<file path="config.mk">
export PLATFORM = ihp-sg13g2
export DESIGN_NAME = ternary_mvm_stream_flat
export DESIGN_NICKNAME = d
export VERILOG_FILES = /design/src/rtl/ternary_mvm_stream_if.sv /design/src/rtl/ternary_mvm_stream.sv /design/src/flat_wrapper.sv
export SDC_FILE = /design/constraint.sdc
export NUM_CORES = 1
export LEC_CHECK = 0
export ABC_AREA = 1
export BUFFER_PORTS_ARGS = -buffer_cell sg13g2_buf_4
export CORE_ASPECT_RATIO = 1.75
export CORE_MARGIN = 20
export CORE_UTILIZATION = 31
export CTS_CLUSTER_DIAMETER = 80
export CTS_CLUSTER_SIZE = 8
export DETAILED_ROUTE_END_ITERATION = 8
export SYNTH_ARGS = -nofsm -noshare
export SYNTH_HDL_FRONTEND = slang
export SYNTH_SLANG_ARGS = --single-unit
</file>
<file path="constraint.sdc">
create_clock -name clk -period 21.9 [get_ports clk]
set_input_delay 4.38 -clock clk [delete_from_list [all_inputs] [get_ports clk]]
set_output_delay 4.38 -clock clk [all_outputs]
set_load 0.1 [all_outputs]
</file>
<file path="src/rtl/ternary_mvm_stream_if.sv">
// ---------------------------------------------------------------------------
// ternary_mvm_stream_if
//   Bundles the command channel, result channel and status lines of the
//   ternary matrix-vector engine.
//
//   cmd_valid / cmd_data[15:0] / cmd_ready : command or data beat, valid/ready
//   out_valid / out_data / out_last / out_ready : signed row result, valid/ready
//   busy : engine not idle
//   err  : one-cycle pulse after an unrecognised header
//
//   Modports: slave = engine side, master = command/result consumer side.
// ---------------------------------------------------------------------------
interface ternary_mvm_stream_if #(
  parameter int ACC_WIDTH = 13
);
  logic                 cmd_valid;
  logic [15:0]          cmd_data;
  logic                 cmd_ready;
  logic                 out_valid;
  logic [ACC_WIDTH-1:0] out_data;
  logic                 out_last;
  logic                 out_ready;
  logic                 busy;
  logic                 err;

  modport slave (
    input  cmd_valid, cmd_data, out_ready,
    output cmd_ready, out_valid, out_data, out_last, busy, err
  );

  modport master (
    output cmd_valid, cmd_data, out_ready,
    input  cmd_ready, out_valid, out_data, out_last, busy, err
  );
endinterface

</file>
<file path="src/rtl/ternary_mvm_stream.sv">
// ---------------------------------------------------------------------------
// ternary_mvm_stream
//   Ternary matrix-vector engine. Holds an OUT_LEN x IN_LEN matrix of
//   {-1, 0, +1} weights, accumulates a stream of signed activations against
//   it (all active rows in parallel, one activation per beat) and streams the
//   active row results back over a valid/ready channel.
//
//   Headers (decoded only when idle, cmd_data[15:12]):
//     0xA LOAD  : set active dims from [11:6] / [5:0] (+1, clamped), clear
//                 weights, then accept row-major weight beats (8 lanes/beat)
//     0xF MULT  : clear accumulators, then accept n_in activations, then drain
//     0xB READ  : drain the retained accumulators again
//     0x0 NOP   : nothing
//     other     : consumed, err pulses
//
//   Ports:
//     clk : clock, all state on the rising edge
//     rst : asynchronous, active-high reset
//     bus : ternary_mvm_stream_if.slave (command, result, busy, err)
// ---------------------------------------------------------------------------
module ternary_mvm_stream #(
  parameter int IN_LEN    = 16,
  parameter int OUT_LEN   = 8,
  parameter int IN_WIDTH  = 8,
  parameter int ACC_WIDTH = IN_WIDTH + $clog2(IN_LEN) + 1
) (
  input  logic                  clk,
  input  logic                  rst,
  ternary_mvm_stream_if.slave   bus
);

  // Counters and dimensions all share one width: enough to hold 64.
  localparam int CNT_W = 7;
  localparam logic [CNT_W-1:0] IN_LEN_C  = CNT_W'(IN_LEN);
  localparam logic [CNT_W-1:0] OUT_LEN_C = CNT_W'(OUT_LEN);

  typedef enum logic [1:0] {
    S_IDLE,
    S_LOAD,
    S_ACCUM,
    S_DRAIN
  } state_t;

  state_t           state_q, state_d;
  logic [CNT_W-1:0] n_in_q,  n_in_d;
  logic [CNT_W-1:0] n_out_q, n_out_d;
  logic [CNT_W-1:0] row_q,   row_d;    // weight row in LOAD, result row in DRAIN
  logic [CNT_W-1:0] col_q,   col_d;    // 8-lane chunk within a row in LOAD
  logic [CNT_W-1:0] idx_q,   idx_d;    // activation index in ACCUM
  logic             err_q,   err_d;

  // Single-cycle strobes from the FSM into the datapath.
  logic clr_w;
  logic clr_acc;
  logic load_beat;
  logic acc_beat;

  logic                 cmd_ready;
  logic                 accept;
  logic [3:0]           nibble;
  logic [CNT_W-1:0]     hdr_n_in;
  logic [CNT_W-1:0]     hdr_n_out;
  logic [CNT_W-1:0]     n_chunks;
  logic [ACC_WIDTH-1:0] x_ext;

  logic signed [ACC_WIDTH-1:0] acc_all [OUT_LEN];
  logic signed [ACC_WIDTH-1:0] acc_rd;

  assign cmd_ready = (state_q != S_DRAIN);
  assign accept    = bus.cmd_valid && cmd_ready;
  assign nibble    = bus.cmd_data[15:12];

  assign hdr_n_in  = {1'b0, bus.cmd_data[11:6]} + CNT_W'(1);
  assign hdr_n_out = {1'b0, bus.cmd_data[5:0]}  + CNT_W'(1);

  // Beats per weight row: ceil(n_in / 8).
  assign n_chunks  = (n_in_q + CNT_W'(7)) >> 3;

  assign x_ext = {{(ACC_WIDTH-IN_WIDTH){bus.cmd_data[IN_WIDTH-1]}},
                  bus.cmd_data[IN_WIDTH-1:0]};

  // -------------------------------------------------------------------------
  // FSM state register
  // -------------------------------------------------------------------------
  always_ff @(posedge clk or posedge rst) begin
    if (rst) begin
      state_q <= S_IDLE;
      n_in_q  <= IN_LEN_C;
      n_out_q <= OUT_LEN_C;
      row_q   <= '0;
      col_q   <= '0;
      idx_q   <= '0;
      err_q   <= 1'b0;
    end else begin
      state_q <= state_d;
      n_in_q  <= n_in_d;
      n_out_q <= n_out_d;
      row_q   <= row_d;
      col_q   <= col_d;
      idx_q   <= idx_d;
      err_q   <= err_d;
    end
  end

  // -------------------------------------------------------------------------
  // FSM next state and datapath strobes
  // -------------------------------------------------------------------------
  always_comb begin
    state_d   = state_q;
    n_in_d    = n_in_q;
    n_out_d   = n_out_q;
    row_d     = row_q;
    col_d     = col_q;
    idx_d     = idx_q;
    err_d     = 1'b0;
    clr_w     = 1'b0;
    clr_acc   = 1'b0;
    load_beat = 1'b0;
    acc_beat  = 1'b0;

    case (state_q)
      S_IDLE: begin
        if (accept) begin
          case (nibble)
            4'hA: begin
              n_in_d  = (hdr_n_in  > IN_LEN_C)  ? IN_LEN_C  : hdr_n_in;
              n_out_d = (hdr_n_out > OUT_LEN_C) ? OUT_LEN_C : hdr_n_out;
              row_d   = '0;
              col_d   = '0;
              clr_w   = 1'b1;
              state_d = S_LOAD;
            end
            4'hF: begin
              idx_d   = '0;
              clr_acc = 1'b1;
              state_d = S_ACCUM;
            end
            4'hB: begin
              row_d   = '0;
              state_d = S_DRAIN;
            end
            4'h0: ;
            default: err_d = 1'b1;
          endcase
        end
      end

      S_LOAD: begin
        if (accept) begin
          load_beat = 1'b1;
          if (col_q == n_chunks - CNT_W'(1)) begin
            col_d = '0;
            if (row_q == n_out_q - CNT_W'(1)) begin
              row_d   = '0;
              state_d = S_IDLE;
            end else begin
              row_d = row_q + CNT_W'(1);
            end
          end else begin
            col_d = col_q + CNT_W'(1);
          end
        end
      end

      S_ACCUM: begin
        if (accept) begin
          acc_beat = 1'b1;
          if (idx_q == n_in_q - CNT_W'(1)) begin
            idx_d   = '0;
            row_d   = '0;
            state_d = S_DRAIN;
          end else begin
            idx_d = idx_q + CNT_W'(1);
          end
        end
      end

      S_DRAIN: begin
        if (bus.out_ready) begin
          if (row_q == n_out_q - CNT_W'(1)) begin
            row_d   = '0;
            state_d = S_IDLE;
          end else begin
            row_d = row_q + CNT_W'(1);
          end
        end
      end

      default: state_d = S_IDLE;
    endcase
  end

  // -------------------------------------------------------------------------
  // Per-row weight storage and accumulator
  // -------------------------------------------------------------------------
  for (genvar gi = 0; gi < OUT_LEN; gi++) begin : g_row
    logic [1:0]                  w_q [IN_LEN];
    logic [1:0]                  w_sel;
    logic signed [ACC_WIDTH-1:0] acc_q;
    logic                        row_load;
    logic                        row_active;

    assign row_load   = load_beat && (row_q == CNT_W'(gi));
    assign row_active = (CNT_W'(gi) < n_out_q);

    // Every weight is cleared by the LOAD header, so columns beyond n_in
    // (whose lanes are ignored) read back as 0.
    always_ff @(posedge clk or posedge rst) begin
      if (rst) begin
        for (int i = 0; i < IN_LEN; i++) w_q[i] <= 2'b00;
      end else if (clr_w) begin
        for (int i = 0; i < IN_LEN; i++) w_q[i] <= 2'b00;
      end else if (row_load) begin
        for (int i = 0; i < IN_LEN; i++) begin
          if ((col_q == CNT_W'(i / 8)) && (CNT_W'(i) < n_in_q))
            w_q[i] <= bus.cmd_data[2*(i%8) +: 2];
        end
      end
    end

    // Weight for the activation currently on the bus.
    always_comb begin
      w_sel = 2'b00;
      for (int i = 0; i < IN_LEN; i++) begin
        if (idx_q == CNT_W'(i)) w_sel = w_q[i];
      end
    end

    // 01 adds, 11 subtracts, 00 and the spare code 10 both hold.
    always_ff @(posedge clk or posedge rst) begin
      if (rst) begin
        acc_q <= '0;
      end else if (clr_acc) begin
        acc_q <= '0;
      end else if (acc_beat && row_active) begin
        case (w_sel)
          2'b01:   acc_q <= acc_q + $signed(x_ext);
          2'b11:   acc_q <= acc_q - $signed(x_ext);
          default: acc_q <= acc_q;
        endcase
      end
    end

    assign acc_all[gi] = acc_q;
  end

  // Result row select for the drain.
  always_comb begin
    acc_rd = '0;
    for (int j = 0; j < OUT_LEN; j++) begin
      if (row_q == CNT_W'(j)) acc_rd = acc_all[j];
    end
  end

  // -------------------------------------------------------------------------
  // Outputs: the drain is driven straight from state, so the result row and
  // its last flag hold naturally while the consumer stalls.
  // -------------------------------------------------------------------------
  assign bus.cmd_ready = cmd_ready;
  assign bus.busy      = (state_q != S_IDLE);
  assign bus.out_valid = (state_q == S_DRAIN);
  assign bus.out_last  = (state_q == S_DRAIN) && (row_q == n_out_q - CNT_W'(1));
  assign bus.out_data  = (state_q == S_DRAIN) ? acc_rd : '0;
  assign bus.err       = err_q;

endmodule

</file>
<file path="src/flat_wrapper.sv">
// flat-port wrapper written by rule: the top's interface ports become plain ports
module ternary_mvm_stream_flat 
#(
  parameter int IN_LEN    = 16,
  parameter int OUT_LEN   = 8,
  parameter int IN_WIDTH  = 8,
  parameter int ACC_WIDTH = IN_WIDTH + $clog2(IN_LEN) + 1
)
  (clk, rst, bus_cmd_valid, bus_cmd_data, bus_out_ready, bus_cmd_ready, bus_out_valid, bus_out_data, bus_out_last, bus_busy, bus_err);
  ternary_mvm_stream_if #(.ACC_WIDTH(ACC_WIDTH)) bus_i ();
  input  logic clk;
  input  logic rst;
  input wire logic [$bits(bus_i.cmd_valid)-1:0] bus_cmd_valid;
  input wire logic [$bits(bus_i.cmd_data)-1:0] bus_cmd_data;
  input wire logic [$bits(bus_i.out_ready)-1:0] bus_out_ready;
  output wire logic [$bits(bus_i.cmd_ready)-1:0] bus_cmd_ready;
  output wire logic [$bits(bus_i.out_valid)-1:0] bus_out_valid;
  output wire logic [$bits(bus_i.out_data)-1:0] bus_out_data;
  output wire logic [$bits(bus_i.out_last)-1:0] bus_out_last;
  output wire logic [$bits(bus_i.busy)-1:0] bus_busy;
  output wire logic [$bits(bus_i.err)-1:0] bus_err;
  assign bus_i.cmd_valid = bus_cmd_valid;
  assign bus_i.cmd_data = bus_cmd_data;
  assign bus_i.out_ready = bus_out_ready;
  assign bus_cmd_ready = bus_i.cmd_ready;
  assign bus_out_valid = bus_i.out_valid;
  assign bus_out_data = bus_i.out_data;
  assign bus_out_last = bus_i.out_last;
  assign bus_busy = bus_i.busy;
  assign bus_err = bus_i.err;
  ternary_mvm_stream #(.IN_LEN(IN_LEN), .OUT_LEN(OUT_LEN), .IN_WIDTH(IN_WIDTH), .ACC_WIDTH(ACC_WIDTH)) u_core (.clk(clk), .rst(rst), .bus(bus_i));
endmodule
</file>
; ---- Word-level counts from Yosys, hierarchy flattened
; Index checks and enable logic that the tools add are counted.
[op_classes]
multipliers = 0
n_mux = 235
n_addsub = 25
n_reduce_logical = 225
shift = 0
div_mod_pow = 0
n_bitwise = 0
magnitude_cmp = 26
n_eq_ne = 59
[op_table]
columns = op, n
row1 = $mux W32, 16
row2 = $mux W13, 25
row3 = $mux W2, 151
row4 = $reduce_and A2 Y1, 136
row5 = $pmux W13 S2, 8
row6 = $mux W7, 18
row7 = $add A13 B8 Y13, 8
row8 = $sub A13 B8 Y13, 8
row9 = $reduce_bool A2 Y1, 35
row10 = $eq A7 B3 Y1 const B, 8
row11 = $eq A7 B4 Y1 const B, 8
row12 = $lt A3 B7 Y1 const A, 8
row13 = $lt A4 B7 Y1 const A, 8
row14 = $logic_and A1 B1 Y1, 34
row15 = $eq A7 B2 Y1 const B, 4
row16 = $lt A1 B7 Y1 const A, 4
row17 = $lt A2 B7 Y1 const A, 4
row18 = $pmux W7 S2, 2
row19 = $pmux W7 S4, 1
row20 = $reduce_bool A3 Y1, 8
row21 = $add A7 B1 Y7 const B, 3
row22 = $eq A7 B1 Y1 const B, 3
row23 = $eq A7 B7 Y1, 3
row24 = $logic_not A7 Y1, 3
row25 = 22 further kinds, 64
[totals]
latch_bits = 0
reg_bits = 398
ramBits = 0
n_memories = 0
elab_cells = 713
output_inout_bits = 18
romBits = 0

; ---- Longest topological paths before layout
[depth]
ltp_word = 21
mapped_depth = 34

; ---- Least setup slack after synthesis
; Ideal clock, no wire load.
[synth_timing]
path_kind = in2reg
from = input bus_cmd_data[1]
to = register u_core.g_row[4].acc_q[12]
path_slack_ns = 15.763
required_time_ns = 21.783
stages = 23
arrival_ns = 6.020
cell_sequence = buf_1 nor2_1 inv_1 nor2_1 inv_1 nor2_1 xor2_1 buf_1 nand2_1 o21ai_1 xnor2_1 nand2_2 nand2_2 nand2_2 nand2_2 nand2_2 a21oi_2 nand4_1 nand2_1 nand2_2 nand2_2 nand2_2 nand2_2
[synth_via]
elab_chain_cells = 4
elab_cells_between_ends = 5
classes_between = add/sub (2) / mux (3)
[synth_lines]
columns = item, line
row1 = start: declaration, flat_wrapper.sv:14  ; input wire logic [$bits(bus_i.cmd_data)-1:0] bus_cmd_data;
row2 = $sub A13 B8 Y13 or $add A13 B8 Y13 (tied branches), "ternary_mvm_stream.sv:238, ternary_mvm_stream.sv:237"
row3 = $pmux W13 S2 *, ternary_mvm_stream.sv:236  ; case (w_sel)
row4 = $mux W13 *, ternary_mvm_stream.sv:235  ; end else if (acc_beat && row_active) begin
row5 = $mux W13 *, ternary_mvm_stream.sv:233  ; end else if (clr_acc) begin
row6 = end signal: assignment, ternary_mvm_stream.sv:237  ; 2'b01: acc_q <= acc_q + $signed(x_ext);
row7 = end signal: assignment, ternary_mvm_stream.sv:238  ; 2'b11: acc_q <= acc_q - $signed(x_ext);
row8 = end signal: assignment, ternary_mvm_stream.sv:239  ; default: acc_q <= acc_q;
row9 = end: declaration, ternary_mvm_stream.sv:199  ; logic signed [ACC_WIDTH-1:0] acc_q;
; Mark *: on every way between the ends. The rest lies on a longest branch, timed or not. The select of a mux whose other input is x is not followed.
; A chain may end at the register's enable or synchronous reset.

; ---- Final worst setup path
[layout_timing]
from = register u_core.row_q[5]
to = output bus_out_data[0]
[layout_via]
elab_chain_cells = 10
elab_cells_between_ends = 17
classes_between = eq/ne (7) / mux (9) / reduce/logical (1)
[layout_lines]
columns = item, line
row1 = start: declaration, ternary_mvm_stream.sv:47  ; logic [CNT_W-1:0] row_q, row_d;
row2 = start signal: assignment, ternary_mvm_stream.sv:98  ; row_q <= row_d;
row3 = $logic_not A7 Y1, ternary_mvm_stream.sv:251  ; if (row_q == CNT_W'(j)) acc_rd = acc_all[j];
row4 = $mux W13 (7 in a row), ternary_mvm_stream.sv:251
row5 = $mux W13 *, ternary_mvm_stream.sv:251
row6 = $mux W13 *, ternary_mvm_stream.sv:263  ; assign bus.out_data = (state_q == S_DRAIN) ? acc_rd : '0;
row7 = end: declaration, flat_wrapper.sv:18  ; output wire logic [$bits(bus_i.out_data)-1:0] bus_out_data;
; Mark *: on every way between the ends. The rest lies on a longest branch, timed or not.

==> impl_results.md <==
- Core area: ~140000 um^2
- Initial Utilization: a little under a third
- Max-slew violations: 0
- Cts hold-fix bufs: 0
- RR Startpoint: u_core.idx_q[5]
- Max-fanout violation count: 0
- Final nets: 3373
- FF+latch count, synth: slightly below 400
- Hold path endpoint: u_core.g_row[0].acc_q[0]
- Synth unique cells: 36
- Worst hold margin: about 0.28 ns
- DP HPWL: approximately 94000 um
- Slowest CP cell: nor2_1
- Worst Clk Skew: 0.0136 ns
- Min-delay worst type: flop to flop
- Num Clock Sinks: just under 400
- GRT Resource Usage Total: 8.43%
- DR iter-0 viols: between 2000 and 2500
- Top cell type's share of synthesized area: ~43%
- R2r endpoint: u_core.g_row[0].acc_q[11]
- Crit Path Max Fanout: 8
- Synth Cell Area: approximately 44000 um^2
- Die W: around 330 um
- Pwr per Cell Area: around 52 nW/um^2
- TNS Setup: 0 ns
- Switch Pwr: 678 uW
- Core Rows: 131
- Cell accounting for the most synthesized area: dfrbpq_1
- Syn Area/Cell: around 13 um^2
- Via count: ~24000
- VDD IR max: just over 2 mV
- Area contributors post-synth: dfrbpq_1 43%, nand2_1 12%, o21ai_1 9.5%
- TritonCTS clock tree: done
- Simple-gate portion of the synthesized area: 29.2%
- Most used DFF post-synth: dfrbpq_1
- Tapcell count: 0
- Highest-count cells in the layout ignoring fill and taps: 753 x nand2_1, 464 x o21ai_1, 393 x dfrbpq_1, 263 x nor2_1, 251 x inv_1
- Largest net degree at the start of global routing: 9
- Period utilisation layout: a little under a third
- First-pass GRT wire length: roughly 170000 um
- Worst setup EP type: primary output
- GPL Wtd Cong: between 0.5 and 0.6
- Leak Pwr: a little over 6000 nW
- Max-slew headroom: about two thirds
- Combinational share of power: around a quarter
- Worst hold start: u_core.g_row[0].acc_q[0]
- Routed len/inst: 34.6 um
- Commonest non-fill, non-tap cell in the layout: nand2_1
- Switching Fraction: 28.0%
- Synth Net Count: 3312
- Xor and xnor area share after synthesis: approximately 3%
- Top Family by Delay on Critical Path: buffers and inverters
- Internal Power: 1.74 mW
- Grt Metal2 use: between 20% and 30%
- Worst setup SP type: flop
- Critical path type: flop to primary output
- Mux contribution to synthesized area: 0%
- Vias in the first global route: about 21000
- Synth warn: 1
- Final min period: just under 7 ns
- CP Depth: 13
- Pre-antenna DRT Iters: 5
- Worst r2r path cells: 28
- H-tree depth: 3
- Sequential Power Share: approximately 49%
- CTS clock-pin slew for the worst setup and hold paths: 0.03 ns
- Final setup viols: 0
- Initial antenna violation count: 0
- Die Y: about 540 um
- # DRC: 0
- Post-Syn Instances: between 3000 and 4000
- Status: completed
- Total CTS buffers: approximately 60
- Worst skew pair latency: ~0.3 ns
- Critical Path RT: between 15 and 20 ns
- Worst path bufs/invs: 5
- Critical path's largest stage delay: ~0.38 ns
- Hold Crit Depth: 2
- Metal3 Use GR: between 9 and 10%
- R2R setup slack: 18.08 ns
- Crit path DAT: approximately 2.4 ns
- Critical-path cell list: nor3_1, inv_1, nor2_1, inv_1, nor2_1, inv_1, nor2_1, buf_1, nand2_1, o21ai_1, a221oi_1, a21oi_1, buf_4
- F_max: around 0.15 GHz
- Worst-Margin Slew: ~0.87 ns
- Via/cell ratio: slightly above 7
- Share of layout cells above drive strength 1: under 10%
- Global routing's busiest layer: Metal2
- Clk root buf: buf_16
- Clk pwr share: approximately 28%
- Number of max-cap violations: 0
- Overflow after GRT: 0
- Final wirelength: around 120000 um
- Final Hold Vio Count: 0
- Post-CTS setup buffers: 0
- Syn-to-layout area delta: 5.87%
- RSZ-0062 raised after global routing: false
- ANT nets after route: 0
- Largest family of logic cells by synthesized area: simple AND/OR/NAND/NOR gates
- Metal4 usage in global routing: 1.49%
- Die ar.: 176000 um^2
- Max clock buf depth: 3
- IO buf count: 37
- Num ports: 38
- Resize count post-CTS: 0
- Post-synthesis sequential area ratio: 43.5%
- Share of the synthesized area in compound gates (AO/OA/AOI/OAI): between 10% and 20%
- Diode count: 0
-- worst reg2reg max path: cells and delay by family (launching register included) --
| family | cells | stage delay (ns) |
|---|---|---|
| and+or+nand+nor | 21 | 2.24 |
| buffers and inverters | 4 | 0.78 |
| AOI/OAI and AO/OA | 3 | 0.45 |
| DFF | 1 | 0.24 |
-- logic make-up (layout without fill, tap and decap cells) --
family / Yosys count / in the layout
compound gates: 737 / 737
xor+xnor: 93 / 93
buf+inv: 487 / 554
flops: 393 / 393
simple gates: 1582 / 1582
-- power by group through the flow --
stage | combinational (mW) | sequential [mW] | clock, mW
after floorplan | 0.438 | 1.17 | 0
after global placement | 0.558 | 1.18 | 0
after detailed placement | 0.566 | 1.18 | 0
after CTS | 0.568 | 1.17 | 0.667
after global routing | 0.628 | 1.18 | 0.691
final | 0.574 | 1.17 | 0.672
-- state kept, by name (all words and copies together) (netlist names) --
| signal | cells |
|---|---|
| u_core.n_in_q | 5 |
| u_core.row_q | 7 |
| u_core.idx_q | 7 |
| u_core.g_row.w_q | 256 |
| u_core.g_row.acc_q | 104 |
| u_core.bus.err | 1 |
| u_core.n_out_q | 4 |
| u_core.col_q | 7 |
| u_core.state_q | 2 |
-- per-stage QoR --
| step | cells | instance area, um^2 | worst slack, ns | utilization, % | total power, mW |
|---|---|---|---|---|---|
| detailed placement | 3292 | 43900 | 15.07 | 31.1 | 1.75 |
| CTS | 3359 | 46900 | 15.05 | 33.2 | 2.41 |
| floorplan | 3292 | 44300 | 10.70 | - | 1.61 |
| global placement | 3292 | 43900 | 15.11 | 31.1 | 1.74 |
| finish | 3359 | 46900 | 15.16 | 33.2 | 2.42 |
| global route | 3359 | 46900 | 14.87 | 33.2 | 2.50 |
-- final cells by class --
cell class / instances / area, um^2
fill: 9334 / 94300
multi-input combinational: 2412 / 21200
sequential: 393 / 19300
clock buffer: 66 / 2990
timing repair buffer: 214 / 1820
inverter: 273 / 1570
clock inverter: 1 / 5.44
-- synthesized netlist by cell type, types with 16 or more instances --
cell / count
nor2_2: 20
a22oi_1: 26
nand2_2: 103
buf_2: 18
a21o_1: 16
o21ai_1: 464
nor2b_1: 177
buf_4: 23
nand3_1: 129
nor3_1: 52
nand2_1: 753
nor2_1: 263
nand4_1: 24
inv_1: 250
buf_8: 24
a21oi_1: 201
buf_1: 147
dfrbpq_1: 393
xnor2_1: 78
-- metal layers --
metal,wire length [um],vias up
Metal5,108,-
Metal4,15600,27
Metal3,39500,1426
Metal1,-,11066
Metal2,60900,11253
-- worst max path at each step --
stage                     start                       to
6_report        u_core.row_q[5]          bus_out_data[0]
5_1_grt         u_core.row_q[5]          bus_out_data[0]
4_1_cts         u_core.row_q[5]          bus_out_data[0]
3_5_place_dp   bus_cmd_data[15]  u_core.g_row[1].w_q[14]
3_3_place_gp   bus_cmd_data[15]  u_core.g_row[6].w_q[15]
2_1_floorplan               rst           u_core.bus.err
Power figures use the tool's default switching activity.
